### src/rtl/seg7_pkg.sv
// seg7_pkg: shared constants and types for the seven-segment scan driver.
//   SEG_0..SEG_F : active-low CA..CG patterns (bit6 = CA ... bit0 = CG)
//   SEG_OFF      : all cathodes off, including DP
//   seg7_phase_t : slot phase (BLANK dead time, SHOW digit lit)
//   msd_index()  : index of the highest non-zero nibble (0 when value is 0)
package seg7_pkg;

  localparam logic [6:0] SEG_0 = 7'b0000001;
  localparam logic [6:0] SEG_1 = 7'b1001111;
  localparam logic [6:0] SEG_2 = 7'b0010010;
  localparam logic [6:0] SEG_3 = 7'b0000110;
  localparam logic [6:0] SEG_4 = 7'b1001100;
  localparam logic [6:0] SEG_5 = 7'b0100100;
  localparam logic [6:0] SEG_6 = 7'b0100000;
  localparam logic [6:0] SEG_7 = 7'b0001111;
  localparam logic [6:0] SEG_8 = 7'b0000000;
  localparam logic [6:0] SEG_9 = 7'b0000100;
  localparam logic [6:0] SEG_A = 7'b0001000;
  localparam logic [6:0] SEG_B = 7'b1100000;
  localparam logic [6:0] SEG_C = 7'b0110001;
  localparam logic [6:0] SEG_D = 7'b1000010;
  localparam logic [6:0] SEG_E = 7'b0110000;
  localparam logic [6:0] SEG_F = 7'b0111000;

  localparam logic [7:0] SEG_OFF = 8'hFF;

  typedef enum logic {
    BLANK = 1'b0,
    SHOW  = 1'b1
  } seg7_phase_t;

  function automatic logic [2:0] msd_index(input logic [31:0] v);
    logic [2:0] r;
    r = 3'd0;
    for (int i = 1; i < 8; i++) begin
      if (v[4*i +: 4] != 4'h0) r = 3'(i);
    end
    return r;
  endfunction

endpackage

### src/rtl/seg7_hex_enc.sv
// seg7_hex_enc: combinational hex nibble to seven-segment pattern lookup.
//   i_nibble  in  4 : hex digit
//   o_pattern out 7 : active-low CA..CG (bit6 = CA)
module seg7_hex_enc
  import seg7_pkg::*;
(
  input  logic [3:0] i_nibble,
  output logic [6:0] o_pattern
);

  always_comb begin
    o_pattern = SEG_8;
    case (i_nibble)
      4'h0: o_pattern = SEG_0;
      4'h1: o_pattern = SEG_1;
      4'h2: o_pattern = SEG_2;
      4'h3: o_pattern = SEG_3;
      4'h4: o_pattern = SEG_4;
      4'h5: o_pattern = SEG_5;
      4'h6: o_pattern = SEG_6;
      4'h7: o_pattern = SEG_7;
      4'h8: o_pattern = SEG_8;
      4'h9: o_pattern = SEG_9;
      4'hA: o_pattern = SEG_A;
      4'hB: o_pattern = SEG_B;
      4'hC: o_pattern = SEG_C;
      4'hD: o_pattern = SEG_D;
      4'hE: o_pattern = SEG_E;
      4'hF: o_pattern = SEG_F;
      default: o_pattern = SEG_8;
    endcase
  end

endmodule

### src/rtl/seg7_scan.sv
// seg7_scan: time-multiplexed driver for an eight-digit common-anode
// seven-segment display. Inputs are snapshotted once per frame; each digit
// slot begins with DEAD blanked cycles to suppress ghosting.
//
// Optional build macro: SEG7_LZ_BLANK_EN enables leading-zero suppression.
//
// Ports:
//   clk         in  1  : system clock
//   rst         in  1  : synchronous active-high reset
//   value       in  32 : digit i shows value[4i+3:4i]
//   dp_mask     in  8  : bit i lights DP on digit i
//   digit_en    in  8  : bit i = 0 keeps digit i dark
//   seg         out 8  : active-low cathodes, bit7 = CA .. bit1 = CG, bit0 = DP
//   an          out 8  : active-low anodes, bit i = digit i
//   frame_start out 1  : one-cycle pulse per snapshot load
//
// Phase FSM:
//   state | meaning
//   BLANK | pcnt < DEAD, all anodes and cathodes off
//   SHOW  | pcnt >= DEAD, current digit driven if enabled
module seg7_scan
  import seg7_pkg::*;
#(
  parameter int DIV_W = 11,
  parameter int DEAD  = 16
) (
  input  logic        clk,
  input  logic        rst,
  input  logic [31:0] value,
  input  logic [7:0]  dp_mask,
  input  logic [7:0]  digit_en,
  output logic [7:0]  seg,
  output logic [7:0]  an,
  output logic        frame_start
);

  localparam logic [DIV_W-1:0] DEAD_C = DEAD[DIV_W-1:0];

  logic [DIV_W-1:0] r_pcnt;
  logic [2:0]       r_idx;
  seg7_phase_t      r_state;
  logic [31:0]      r_val;
  logic [7:0]       r_dp;
  logic [7:0]       r_en;
  logic [7:0]       r_seg;
  logic [7:0]       r_an;
  logic             r_fs;

  seg7_phase_t      w_state_next;
  logic [DIV_W-1:0] w_pcnt_next;
  logic             w_snap;
  logic [31:0]      w_cur_val;
  logic [7:0]       w_cur_dp;
  logic [7:0]       w_cur_en;
  logic [3:0]       w_nib;
  logic [6:0]       w_pat;
  logic             w_lz_off;
  logic [7:0]       w_seg_next;
  logic [7:0]       w_an_next;

  assign w_pcnt_next = r_pcnt + 1'b1;
  assign w_snap      = (r_idx == 3'd0) && (r_pcnt == '0);

  // On the snapshot cycle the shadow registers still hold the previous
  // frame, so bypass to the incoming values; this only matters when DEAD=0.
  assign w_cur_val = w_snap ? value    : r_val;
  assign w_cur_dp  = w_snap ? dp_mask  : r_dp;
  assign w_cur_en  = w_snap ? digit_en : r_en;
  assign w_nib     = w_cur_val[4*r_idx +: 4];

`ifdef SEG7_LZ_BLANK_EN
  logic [2:0] r_msd;
  logic [2:0] w_cur_msd;

  assign w_cur_msd = w_snap ? msd_index(value) : r_msd;
  // Digit 0 always shows; a lit DP keeps a leading zero visible.
  assign w_lz_off  = (r_idx != 3'd0) && (r_idx > w_cur_msd) && !w_cur_dp[r_idx];

  always_ff @(posedge clk) begin
    if (rst) begin
      r_msd <= 3'd0;
    end else if (w_snap) begin
      r_msd <= msd_index(value);
    end
  end
`else
  assign w_lz_off = 1'b0;
`endif

  seg7_hex_enc u_hex_enc (
    .i_nibble  (w_nib),
    .o_pattern (w_pat)
  );

  always_ff @(posedge clk) begin
    if (rst) begin
      r_pcnt  <= '0;
      r_idx   <= 3'd0;
      r_state <= BLANK;
      r_val   <= 32'h0;
      r_dp    <= 8'h0;
      r_en    <= 8'h0;
      r_seg   <= SEG_OFF;
      r_an    <= 8'hFF;
      r_fs    <= 1'b0;
    end else begin
      r_pcnt  <= w_pcnt_next;
      r_state <= w_state_next;
      if (&r_pcnt) r_idx <= r_idx + 3'd1;
      if (w_snap) begin
        r_val <= value;
        r_dp  <= dp_mask;
        r_en  <= digit_en;
      end
      r_seg <= w_seg_next;
      r_an  <= w_an_next;
      r_fs  <= w_snap;
    end
  end

  // State tracks the phase of the pcnt value loaded alongside it.
  always_comb begin
    w_state_next = r_state;
    w_seg_next   = SEG_OFF;
    w_an_next    = 8'hFF;
    if (w_pcnt_next < DEAD_C) w_state_next = BLANK;
    else                      w_state_next = SHOW;
    if ((r_state == SHOW) && w_cur_en[r_idx] && !w_lz_off) begin
      w_an_next  = ~(8'b1 << r_idx);
      w_seg_next = {w_pat, ~w_cur_dp[r_idx]};
    end
  end

  assign seg         = r_seg;
  assign an          = r_an;
  assign frame_start = r_fs;

endmodule

### config.mk
export PLATFORM = asap7
export DESIGN_NAME = seg7_scan
export DESIGN_NICKNAME = d
export VERILOG_FILES = /design/src/rtl/seg7_pkg.sv /design/src/rtl/seg7_hex_enc.sv /design/src/rtl/seg7_scan.sv
export SDC_FILE = /design/constraint.sdc
export NUM_CORES = 1
export LEC_CHECK = 0
export BUFFER_PORTS_ARGS = -buffer_cell BUFx2_ASAP7_75t_R
export CAP_MARGIN = 30
export CORE_MARGIN = 2.5
export CORE_UTILIZATION = 60
export CORNER = TC
export CTS_CLUSTER_DIAMETER = 5
export DETAILED_ROUTE_END_ITERATION = 10
export PLACE_DENSITY = 0.84
export SLEW_MARGIN = 20
export SYNTH_ARGS = -nofsm -noshare
export SYNTH_HDL_FRONTEND = slang
export SYNTH_SLANG_ARGS = --single-unit
### constraint.sdc
# times in ps, capacitances in fF
create_clock -name clk -period 659 [get_ports clk]
set_clock_uncertainty 15 [all_clocks]
set_input_delay 65.9 -clock clk [delete_from_list [all_inputs] [get_ports clk]]
set_output_delay 65.9 -clock clk [all_outputs]
set_load 0.5 [all_outputs]
Word level (Yosys, flattened, before mapping)
Memories as Yosys holds them, arrays and structs flattened. A register that Yosys moved wholly into a read port is not among the register bits.
Index checks and enable logic that the tools add are counted.
Widths: inputs -> output; s select.
- flip-flop bits (word level): 80
- ROM bits: 112
- output and inout bits: 17
- memories kept: 1
- memories (name ; depth ; bits a word ; rd ports ; clocked after memory_dff ; write ports ; line ; text):
    (name not given) ; 16 ; 7 ; 1 ; 1 ; 0 ; seg7_hex_enc.sv:13 ; case (i_nibble)
- add/subtract/negate cells: 2
- order comparisons: 2
- shifts and indexed selects: 2
- mux-type cells: 8
- bitwise operators: 3
- reductions and logical operators: 6
- operators by type and width (cell ; number):
    $mux 32 ; 1
    $shiftx 32x6->4 ; 1
    $mux 8 ; 2
    $add 11x1->11 const B ; 1
    $logic_not 11->1 ; 1
    $lt 11x5->1 const B ; 1
    $reduce_and 11->1 ; 1
    $not 8->8 ; 1
    $shl 1x3->8 const A ; 1
    $bmux 1 s3 ; 2
    $lt 3x4->1 const B ; 1
    $add 3x1->3 const B ; 1
    $logic_not 3->1 ; 1
    $mux 1 ; 3
    $logic_and 1x1->1 ; 2
    $not 1->1 ; 2
    $reduce_or 2->1 ; 1

Logic depth before layout (Yosys ltp)
Gate-level depths: netlist (run 1).
- depth in word-level cells: 8
- gate-level depth with buffers: 11
- gate-level depth less buffers: 8

Cells and area by module
Synthesis (run 1) repeated with hierarchy kept, for this count alone.
- cell total of the unflattened synthesis: 472
- area total of the unflattened synthesis: 58.830 µm²
- by module, submodules not included (module ; instances ; cells an instance ; area each (µm²) ; sequential area each (µm²)):
    seg7_scan ; 1 ; 438 ; 55.477 ; 23.328
    seg7_hex_enc ; 1 ; 34 ; 3.353 ; 0.000

Worst setup path after synthesis (run 1)
No wires, ideal clock.
- kind: register to register
- from: register r_pcnt[0]
- to: register r_seg[1] (netlist: seg[1])
- library setup time: 20.3 ps
- arrival time: 372.6 ps
- required time: 623.7 ps
- slack: 251.1 ps
- cell stages (with the launch flop): 11
- clock period less this slack: 407.9 ps
- cells stage by stage: DFFHQNx1 -> AND4x1 -> AND4x2 -> BUFx6f -> BUFx12f -> NOR3x1 -> OR3x1 -> OR4x1 -> NAND2x1 -> AND3x1 -> AO221x2
- word-level cells in the longest chain between the ends: 8
- elaborated cells on any way between the ends: 10
- classes of those cells: shift: 1; mux: 4; bitwise: 1; reduce/logical: 4
- ends and longest elaborated chain (item ; line ; text):
    from (decl) ; seg7_scan.sv:39 ; logic [DIV_W-1:0] r_pcnt;
    from (signal assigned) ; seg7_scan.sv:107 ; r_pcnt <= w_pcnt_next;
    $logic_not 11->1 (*) ; seg7_scan.sv:62 ; assign w_snap = (r_idx == 3'd0) && (r_pcnt == '0);
    $logic_and 1x1->1 (*) ; seg7_scan.sv:62 ;
    $mux 8 ; n/a ;
    $bmux 1 s3 ; seg7_scan.sv:128 ; if ((r_state == SHOW) && w_cur_en[r_idx] && !w_lz_off) begin
    $mux 1 (not written as such) ; seg7_scan.sv:128 ;
    $logic_and 1x1->1 ; seg7_scan.sv:128 ;
    $not 1->1 (no line) ; n/a ;
    $reduce_or 2->1 (no line) ; n/a ;
    to (decl) ; seg7_scan.sv:45 ; logic [7:0] r_seg;
Every way passes the cells marked *; elsewhere a longest branch is shown, timed or not. The select of a mux whose other input is x is not followed.
A chain may end at the register's enable or synchronous reset.

Worst setup path in the final report (run 1)
- from: register r_idx[2]
- to: register r_seg[1] (netlist: seg[1])
- word-level cells in the longest chain between the ends: 8
- elaborated cells on any way between the ends: 10
- classes of those cells: shift: 1; mux: 4; bitwise: 1; reduce/logical: 4
- ends and longest elaborated chain (item ; line ; text):
    from (decl) ; seg7_scan.sv:40 ; logic [2:0] r_idx;
    from (signal assigned) ; seg7_scan.sv:109 ; if (&r_pcnt) r_idx <= r_idx + 3'd1;
    $logic_not 3->1 ; seg7_scan.sv:62 ;
    $logic_and 1x1->1 ; seg7_scan.sv:62 ;
    $mux 8 ; n/a ;
    $bmux 1 s3 ; seg7_scan.sv:128 ;
    $mux 1 (not written as such) ; seg7_scan.sv:128 ;
    $logic_and 1x1->1 ; seg7_scan.sv:128 ;
    $not 1->1 (no line) ; n/a ;
    $reduce_or 2->1 (no line) ; n/a ;
Several ways; a longest one is shown, not always the timed one. The select of a mux whose other input is x is not followed.

==> impl_metrics.yaml, run 1 <==
status:
  status: "complete, no violations"
synthesis:
  synth.most_common_cell: "DFFHQNx1"
  syn_nets: 499
  synthArstFlopShare_pct: 0
  syn_inst: 449
  yosysUniqueCellTypes: 37
  yosysTopAreaCellShare_pct: 39.5
  ys.flop_type: "DFFHQNx1"
  avgSynthCellArea_sq_um: 0.132
  ys_ff_latch: 80
  netlist_top_cells_area: "DFFHQNx1 39%, NAND2x1 6.8%, AOI21x1 6.5%"
  ys_warn_count: 2
  synth_area_sq_um: 59.1
  yosysTopAreaCell: "DFFHQNx1"
  synth-seq-area-share_pct: 39.5
  synth_commonest_cells: "80 x DFFHQNx1, 46 x NAND2x1, 33 x AO21x1, 33 x AOI21x1, 33 x NOR2x1"
flow_run:
  drv_cap: 0
floorplanning:
  die_w_um: 14.9
  core-area_sq_um: 96.1
  io_pins: 67
  num_rows: 36
  initial_core_util_pct: 61.5
  die_area_sq_um: 223
  die_h_um: 14.9
clock_network:
  cts_tree: "built"
  clockBufferDepth: 2
  cts_resized: 0
  cts_setup_buffers: 0
  cts_buffers: 9
  clk_latency_ps: 68
  clock_sinks: 80
  holdBufCountCts: 0
  clkTransAtPathRegs_ps: 39
  cts_max_level: 3
  root_buffer: "BUFx2"
power_and_ir_drop:
  leakagePower_nw: 56.4
  power_per_cell_area_nw_per_um2: 4910
  ir_drop_v: 0.00216
timing:
  setup_violations: 0
  period_minus_slack_ps: 499
  slew_violations: 0
  rsz0062_at_grt: "no"
  setup-tns-final_ps: 0
  period_share_pct: 75.7
  holdWs_ps: 6.58
  hold_viol: 0
  clock.fmax_ghz: 2.01
  tightest_slew_ps: 208
  slew-limit-headroom_pct: 34.9
  finalWorstSetupSlack_ps: 160
critical_path:
  start_kind: "register"
  cp_max_fo: 40
  cp.required_ps: 698
  crit_family: "simple AND/OR/NAND/NOR gates"
  critPathKind: "register to register"
  end_kind: "register"
  slowest_delay_ps: 99
  slowest_stage: "DFFHQNx1"
  cp_num_buf_inv: 1
  arrival_ps: 538
  path_cells: "AND4x1, AND4x2, BUFx3, NOR2x1, AO21x1, NAND2x1, AND5x1, OR4x1, AO221x2"
detailed_routing:
  dr_wl_m4_um: 102
  first_pass_iters: 4
  drtIter0Drc: 103
  viasPerCell: 6.98
  via_count: 4036
  wirelength_um: 1140
  wl_m3_um: 553
  wl_per_cell_um: 1.97
  ant_nets: 0
  wl_m2_um: 413
  drcViolationCount: 0
final_layout:
  nNetsFinal: 551
  area_delta_synth_final_pct: 11.1
  diodes: 0
  drive_gt1_share_pct: 36.4
place:
  io_buffers: 66
  gp_congestion: 0.580
  post-place-ws_ps: 173
  dp_hpwl_um: 851
grt:
  grt_pass1_vias: 3705
  grt_overflow: 0
  grt_pass1_wl_um: 1780
  gr-usage-all-layers_pct: 6.07
  grt_max_degree: 64
worst_hold_path:
  hold_class: "primary input to register"
layout make-up:
class / count / area, sq um
fillers: 514 / 30.4
flip-flops and latches: 80 / 23.3
multi-input cells: 316 / 32.2
inverters: 24 / 1.05
well taps: 72 / 2.10
clock inverters: 3 / 0.219
clock buffers: 13 / 1.57
repair buffers: 70 / 5.21
final timing paths:
| path | start | to | slack [ps] | cells past startpoint |
|---|---|---|---|---|
| worst min register to register | r_en[4]$_SDFF_PP0_ | r_en[4]$_SDFF_PP0_ | 49 | 2 |
| worst max register to register | r_idx[2]$_SDFFE_PP0P_ | seg[1]$_SDFF_PP1_ | 160 | 9 |
| worst min-delay path | digit_en[1] | r_en[1]$_SDFF_PP0_ | 7 | 3 |
| worst max-delay path | r_idx[2]$_SDFFE_PP0P_ | seg[1]$_SDFF_PP1_ | 160 | 9 |
per-layer routing:
layer	vias to the layer above	track usage [%]	share of wire (%)
M5	0	3.07	6.1
M7	-	0	0
M3	222	11.8	48
M6	0	0	0
M4	60	2.56	8.9
M1	1642	-	-
M2	2112	12.2	36
report_power, final:
group	internal [mW]	switching [mW]	total, mW
Combinational	0.0320	0.0373	0.0694
Clock	0.0446	0.0498	0.0945
Sequential	0.154	0.00432	0.159
Total	0.231	0.0915	0.323
worst reg2reg max path, delay by kind of cell, from the launching register on:
| family | cells | stage delay (ps) |
|---|---|---|
| AO/OA/AOI/OAI | 2 | 79 |
| flip-flops | 1 | 99 |
| buffers and inverters | 1 | 59 |
| AND/OR/NAND/NOR | 6 | 234 |
logic make-up after synthesis:
family                   share of synthesized area [%]
AND/OR/NAND/NOR                                   30.5
buffers and inverters                             6.07
adder cells (fa/ha/maj)                          0.222
AO/OA/AOI/OAI                                     22.6
flip-flops                                        39.5
XOR/XNOR                                          1.09
per-stage QoR:
stage | util [%] | area (sq um) | power (mW) | cells
floorplan | - | 59.1 | 0.227 | 449
global placement | 66.4 | 63.8 | 0.233 | 561
detailed placement | 66.4 | 63.8 | 0.234 | 561
CTS | 68.3 | 65.6 | 0.323 | 577
global route | 68.4 | 65.7 | 0.332 | 578
finish | 68.4 | 65.7 | 0.323 | 578
state kept, by name, indices dropped and copies added (netlist names):
name	count
an	8
r_val	32
r_idx	3
r_pcnt	11
r_en	8
r_dp	8
r_state	1
seg	8
frame_start	1
cell usage in the layout, fill, tap and decap left out, drive strengths merged, types with 3 or more instances in the layout:
cell type  synthesis  routed
BUF               29      83
DFFHQN            80      80
NAND2             46      46
NOR2              33      33
AO21              33      33
AOI21             33      33
AND2              30      30
OR2               28      28
INV               24      27
OR3               18      18
AND3              16      16
OA21              14      14
AND4              10      10
OR4                8       8
OA211              7       7
OAI21              5       5
AO211              5       5
AND5               4       4
AO221              4       4
XOR2               3       3
NOR3               3       3
OAI22              3       3
No activity file was read; power rests on OpenSTA's default activity.
==> inputs of run 2 (changes only) <==
--- a/config.mk
+++ b/config.mk
@@ -8,11 +8,11 @@
 export BUFFER_PORTS_ARGS = -buffer_cell BUFx2_ASAP7_75t_R
 export CAP_MARGIN = 30
 export CORE_MARGIN = 2.5
-export CORE_UTILIZATION = 60
+export CORE_UTILIZATION = 58
 export CORNER = TC
 export CTS_CLUSTER_DIAMETER = 5
 export DETAILED_ROUTE_END_ITERATION = 10
-export PLACE_DENSITY = 0.84
+export PLACE_DENSITY = 0.82
 export SLEW_MARGIN = 20
 export SYNTH_ARGS = -nofsm -noshare
 export SYNTH_HDL_FRONTEND = slang
==> constraint.sdc (replaced) <==
# times in ps, capacitances in fF
create_clock -name clk -period 500 [get_ports clk]
set_clock_uncertainty 15 [all_clocks]
set_input_delay 50 -clock clk [delete_from_list [all_inputs] [get_ports clk]]
set_output_delay 50 -clock clk [all_outputs]
set_load 0.5 [all_outputs]
==> run 2 against run 1 <==
  * Final area increased by 3.7%
  * Total power increased by 24%
  * Combinational power rose by 39%
==> impl_metrics.yaml, run 2 (same netlist as run 1, synthesis figures left out) <==
status:
  status: "complete, no violations"
floorplanning:
  die_area_sq_um: 228
  core-area_sq_um: 97.6
  die_h_um: 15.1
  num_rows: 36
  initial_core_util_pct: 60.5
  io_pins: 67
  die_w_um: 15.1
detailed_routing:
  wirelength_um: 1200
  wl_m3_um: 561
  drcViolationCount: 0
  ant_nets: 0
  via_count: 4201
  wl_m2_um: 432
  viasPerCell: 6.82
  first_pass_iters: 4
  dr_wl_m4_um: 101
  wl_per_cell_um: 1.94
  drtIter0Drc: 89
final_layout:
  mostFrequentLayoutCell: "BUFx2"
  regMostFlops: "r_val"
  layout_common_cells: "112 x BUFx2, 80 x DFFHQNx1, 46 x NAND2x1"
  instances_no_fill: 616
  largest_reg_flops: 32
  diodes: 0
  multi_input_area_sq_um: 32.2
  nNetsFinal: 591
  largestRegisters: "r_val x32, r_pcnt x11"
  area_delta_synth_final_pct: 15.2
  regArea_sq_um: 23.3
  drive_gt1_share_pct: 40.8
  nFillCells: 495
timing:
  setup_violations: 0
  tightest_slew_ps: 127
  rsz0062_at_grt: "no"
  period_share_pct: 90.2
  slew-limit-headroom_pct: 60.5
  setup-tns-final_ps: 0
  hold_viol: 0
  clock.fmax_ghz: 2.22
  period_minus_slack_ps: 451
  slew_violations: 0
clock_network:
  cts_resized: 0
  clk_latency_ps: 67
  clockBufferDepth: 2
  root_buffer: "BUFx2"
  cts_buffers: 9
  cts_max_level: 3
  clkTransAtPathRegs_ps: 38
  clock_sinks: 80
  cts_tree: "built"
  cts_setup_buffers: 0
power_and_ir_drop:
  ir_drop_v: 0.00196
  leakagePower_nw: 58.8
  power_per_cell_area_nw_per_um2: 5860
place:
  gp_congestion: 0.561
  dp_hpwl_um: 884
  dp_cells: 566
  io_buffers: 66
critical_path:
  r2r-start: "r_idx[1]$_SDFFE_PP0P_"
  critPathKind: "register to register"
  start_kind: "register"
  end_kind: "register"
  cp.required_ps: 538
  arrival_ps: 489
  cp_max_fo: 53
  startpoint: "r_idx[1]$_SDFFE_PP0P_"
worst_hold_path:
  hold_start: "digit_en[5]"
  hold_class: "primary input to register"
grt:
  grt_overflow: 0
  gr-usage-all-layers_pct: 6.33
  grt_pass1_wl_um: 1900
  grt_pass1_vias: 3965
  grt_max_degree: 54
flow_run:
  drv_cap: 0
[run 2: changes by cell type in the layout (fill, tap and decap cells not counted)]
cell	delta
BUFx24	-1
BUFx3	+4
BUFx2	+35
BUFx10	-1
BUFx6f	+1
[run 2: cell type report]
type / instances / area share, %
flip-flops and latches: 80 / 34.3
repair buffers: 110 / 12.1
clock buffers: 11 / 1.37
clock inverters: 3 / 0.321
inverters: 24 / 1.54
multi-input cells: 316 / 47.3
well taps: 72 / 3.08
[run 2: worst paths after layout]
kind	slack (ps)	cells past startpoint	endpoint
hold reg to reg	50	2	r_dp[0]$_SDFF_PP0_
setup / recovery	49	9	seg[2]$_SDFF_PP1_
setup reg to reg	49	9	seg[2]$_SDFF_PP1_
hold / removal	4	4	r_en[5]$_SDFF_PP0_
[run 2: power breakdown]
| group | leakage, nW | internal, mW | total [mW] | switching (mW) |
|---|---|---|---|---|
| combinational | 39.9 | 0.0459 | 0.0965 | 0.0506 |
| sequential | 17.7 | 0.203 | 0.209 | 0.00579 |
| clock | 1.22 | 0.0308 | 0.0934 | 0.0625 |
[run 2: layer usage]
metal / up-vias / share of wire [%] / track usage (%)
M7: - / 0 / 0
M3: 198 / 47 / 12.4
M1: 1720 / - / -
M2: 2224 / 36 / 12.7
M5: 2 / 8.4 / 3.55
M6: 0 / 0 / 0
M4: 57 / 8.4 / 2.21
[run 2: what timing repair did]
item                       4_1_cts  5_1_grt
setup endpoints to repair        0        0
hold endpoints to repair        28        8
hold buffers                    28        8
[run 2: critical path, stage by stage, from the launching register on]
cell and delay (ps):
DFFHQNx1 83, AND2x4 33, AND4x2 41, BUFx6f 45, NOR3x1 31, OR3x1 32
OR4x1 46, NAND2x1 36, AND3x1 35, AO221x2 32
[run 2: metrics by stage]
| stage | power, mW | setup WS (ps) | area, sq um | util [%] | hold slack [ps] |
|---|---|---|---|---|---|
| final | 0.399 | 49.0 | 68.1 | 69.7 | 3.85 |
| after global routing | 0.411 | 33.6 | 68.1 | 69.7 | -0.0422 |
| after CTS | 0.399 | 52.9 | 67.5 | 69.1 | 0.723 |
| after detailed placement | 0.309 | 56.5 | 64.3 | 65.9 | 51.4 |
| after global placement | 0.308 | 61.0 | 64.3 | 65.9 | 50.6 |
| after floorplan | 0.299 | 92.1 | 59.1 | - | 46.3 |
==> inputs of run 3 (changes only) <==
--- a/config.mk
+++ b/config.mk
@@ -5,14 +5,14 @@
 export SDC_FILE = /design/constraint.sdc
 export NUM_CORES = 1
 export LEC_CHECK = 0
+export ABC_AREA = 1
 export BUFFER_PORTS_ARGS = -buffer_cell BUFx2_ASAP7_75t_R
 export CAP_MARGIN = 30
 export CORE_MARGIN = 2.5
-export CORE_UTILIZATION = 58
+export CORE_UTILIZATION = 44
 export CORNER = TC
 export CTS_CLUSTER_DIAMETER = 5
 export DETAILED_ROUTE_END_ITERATION = 10
-export PLACE_DENSITY = 0.82
 export SLEW_MARGIN = 20
 export SYNTH_ARGS = -nofsm -noshare
 export SYNTH_HDL_FRONTEND = slang
==> run 3 against run 2 <==
  * Total power is 6.7% higher
  * Flip-flop and latch count is the same
  * Die area increased by 37%
  * Largest power group unchanged
  * Final cell count rose by 23%
  * Count of clock-buffer cells in the layout increased by 1
  * Critical path type unchanged
  * Final area increased by 16%
  * Sequential share of layout area is 4.8 points lower
  * Clock power rose by 22%
  * Core utilization is 19 points lower
  * Synthesized area grew 20%
  * Routed wire length up 26%
  * Via count increased by 15%
==> impl_metrics.yaml, run 3 <==
critical_path:
  r2r-start: "r_idx[1]$_SDFFE_PP0P_"
  slowest_stage: "DFFHQNx1"
  cp-endpoint: "seg[1]$_SDFF_PP1_"
  r2r_slack_ps: 38
  end_kind: "register"
  path_cells: "NAND2x2, NOR2x2, NAND2x2, BUFx6f, OAI21x1, INVx1, OAI21x1, NAND2x1, OAI21x1, NAND2x2, NAND2x2, NOR2x1, OAI21x1, NAND3x1"
  cp_max_fo: 38
  r2r-end: "seg[1]$_SDFF_PP1_"
  cp.required_ps: 536
  startpoint: "r_idx[1]$_SDFFE_PP0P_"
  ff2ff_path_depth: 14
  arrival_ps: 497
  critPathKind: "register to register"
  start_kind: "register"
  slowest_delay_ps: 79
grt:
  grt_max_degree: 39
  grt_overflow: 0
  gr-usage-all-layers_pct: 5.86
  grt_pass1_vias: 4619
  grt_pass1_wl_um: 2380
synthesis:
  syn_nets: 637
  synth_area_sq_um: 70.7
  synth-xor-area-share_pct: 1.59
  yosysUniqueCellTypes: 27
  synth_compound_area_share_pct: 24.7
  ys_warn_count: 2
  synthArstFlopShare_pct: 0
  synth.most_common_cell: "INVx1"
  synth_comb_area_leader: "simple AND/OR/NAND/NOR gates"
  synth_commonest_cells: "89 x INVx1, 81 x NAND2x1, 80 x DFFHQNx1, 60 x OAI21x1, 51 x NOR2x1"
  synth-seq-area-share_pct: 33.0
  yosys.area_share.simple_pct: 31.1
  ys.flop_type: "DFFHQNx1"
  avgSynthCellArea_sq_um: 0.120
  netlist_top_cells_area: "DFFHQNx1 33%, NAND2x1 10%, OAI21x1 9.9%"
  yosysTopAreaCellShare_pct: 33.0
  yosysTopAreaCell: "DFFHQNx1"
  syn_inst: 587
  synthAdderAreaFrac_pct: 0
  ys_ff_latch: 80
floorplanning:
  die_area_sq_um: 313
  die_h_um: 17.7
  die_w_um: 17.7
  core-area_sq_um: 157
  num_rows: 46
  initial_core_util_pct: 45.1
  io_pins: 67
timing:
  clock.fmax_ghz: 2.17
  setup-tns-final_ps: 0
  tightest_slew_ps: 147
  slew-limit-headroom_pct: 54.0
  rsz0062_at_grt: "no"
  period_minus_slack_ps: 462
  hold_viol: 0
  setup_violations: 0
  slew_violations: 0
  finalWorstSetupSlack_ps: 38.5
  period_share_pct: 92.3
clock_network:
  cts_buffers: 9
  cts_resized: 0
  clock_sinks: 80
  cts_tree: "built"
  holdBufCountCts: 9
  root_buffer: "BUFx4"
  cts_max_level: 3
  clkTransAtPathRegs_ps: 26
  clockBufferDepth: 2
  clk_latency_ps: 65
  cts_setup_buffers: 0
final_layout:
  nNetsFinal: 708
  drive_gt1_share_pct: 28.1
  nFillCells: 861
  instances_no_fill: 755
  diodes: 0
  layout_common_cells: "89 x INVx1, 81 x NAND2x1, 80 x DFFHQNx1, 77 x BUFx2, 60 x OAI21x1"
  regMostFlops: "r_val"
  area_delta_synth_final_pct: 11.9
  mostFrequentLayoutCell: "INVx1"
  largest_reg_flops: 32
  largestRegisters: "r_val x32, r_pcnt x11"
detailed_routing:
  drcViolationCount: 0
  wirelength_um: 1510
  first_pass_iters: 2
  drtIter0Drc: 59
  viasPerCell: 6.37
  via_count: 4813
  ant_nets: 0
  wl_per_cell_um: 2.00
place:
  io_buffers: 66
  dp_cells: 730
  post-place-ws_ps: 44.0
  dp_hpwl_um: 1130
  gp_congestion: 0.533
worst_hold_path:
  hold_class: "primary input to register"
flow_run:
  drv_cap: 0
power_and_ir_drop:
  leakagePower_nw: 66.7
  total_power_mw: 0.426
  power_per_cell_area_nw_per_um2: 5380
  ir_drop_v: 0.00150
status:
  status: "complete, no violations"
==> run 3: cell count changes after synthesis, moves of 7 or more <==
cell	delta
AND4x1	-9
NAND2x2	+7
OR3x1	-10
OA211x2	-7
AND3x1	-11
OAI21x1	+55
OR2x2	-27
OA21x2	+16
INVx1	+65
NOR3x1	+23
NOR2x1	+18
BUFx2	-8
NAND2x1	+35
==> run 3: power by group <==
part / switching, mW / internal [mW] / total, mW
sequential: 0.00452 / 0.202 / 0.206
clock: 0.0697 / 0.0441 / 0.114
combinational: 0.0655 / 0.0403 / 0.106
total: 0.140 / 0.286 / 0.426
==> run 3: kinds of logic (layout without fill, tap and decap cells) <==
group / Yosys count / in the layout
simple gates: 219 / 219
xor+xnor: 7 / 7
buf+inv: 121 / 197
compound gates: 160 / 160
flops: 80 / 80
==> run 3: worst min-delay path by stage <==
stage                  startpoint                  to  cells after the start
2_1_floorplan         digit_en[4]  r_en[4]$_SDFF_PP0_                      2
3_3_place_gp   r_en[6]$_SDFF_PP0_  r_en[6]$_SDFF_PP0_                      2
3_5_place_dp   r_en[6]$_SDFF_PP0_  r_en[6]$_SDFF_PP0_                      2
4_1_cts               digit_en[2]  r_en[2]$_SDFF_PP0_                      3
5_1_grt               digit_en[2]  r_en[2]$_SDFF_PP0_                      3
6_report               dp_mask[4]  r_dp[4]$_SDFF_PP0_                      3
==> run 3: final cells by class <==
| type | instances | area, sq um | area share (%) |
|---|---|---|---|
| clock inverters | 4 | 0.350 | 0.442 |
| inverters | 92 | 4.10 | 5.18 |
| repair buffers | 89 | 6.87 | 8.68 |
| well taps | 92 | 2.68 | 3.39 |
| flip-flops and latches | 80 | 23.3 | 29.5 |
| clock buffers | 12 | 1.18 | 1.49 |
| multi-input cells | 386 | 40.6 | 51.4 |
==> run 3: stage by stage <==
step	utilization (%)	hold WS, ps	area, sq um
floorplan	-	47.1	70.7
CTS	50.4	5.52	79.2
finish	50.4	7.63	79.2
detailed placement	49.0	49.6	77.0
global route	50.4	3.42	79.2
global placement	49.0	48.8	77.0
==> run 3: critical path, delay by kind of cell, from the launching register on <==
kind | cells | cell delay, ps
AO/OA/AOI/OAI | 4 | 67
buffers and inverters | 2 | 65
AND/OR/NAND/NOR | 8 | 198
flip-flops | 1 | 79
==> run 3: metal layers <==
metal	global-route usage, %	vias to the layer above	routed length (um)
M2	12.5	2555	605
M3	11.8	195	736
M7	0	-	0
M6	0	0	0
M5	2.21	0	66
M4	1.80	65	98
M1	-	1998	-
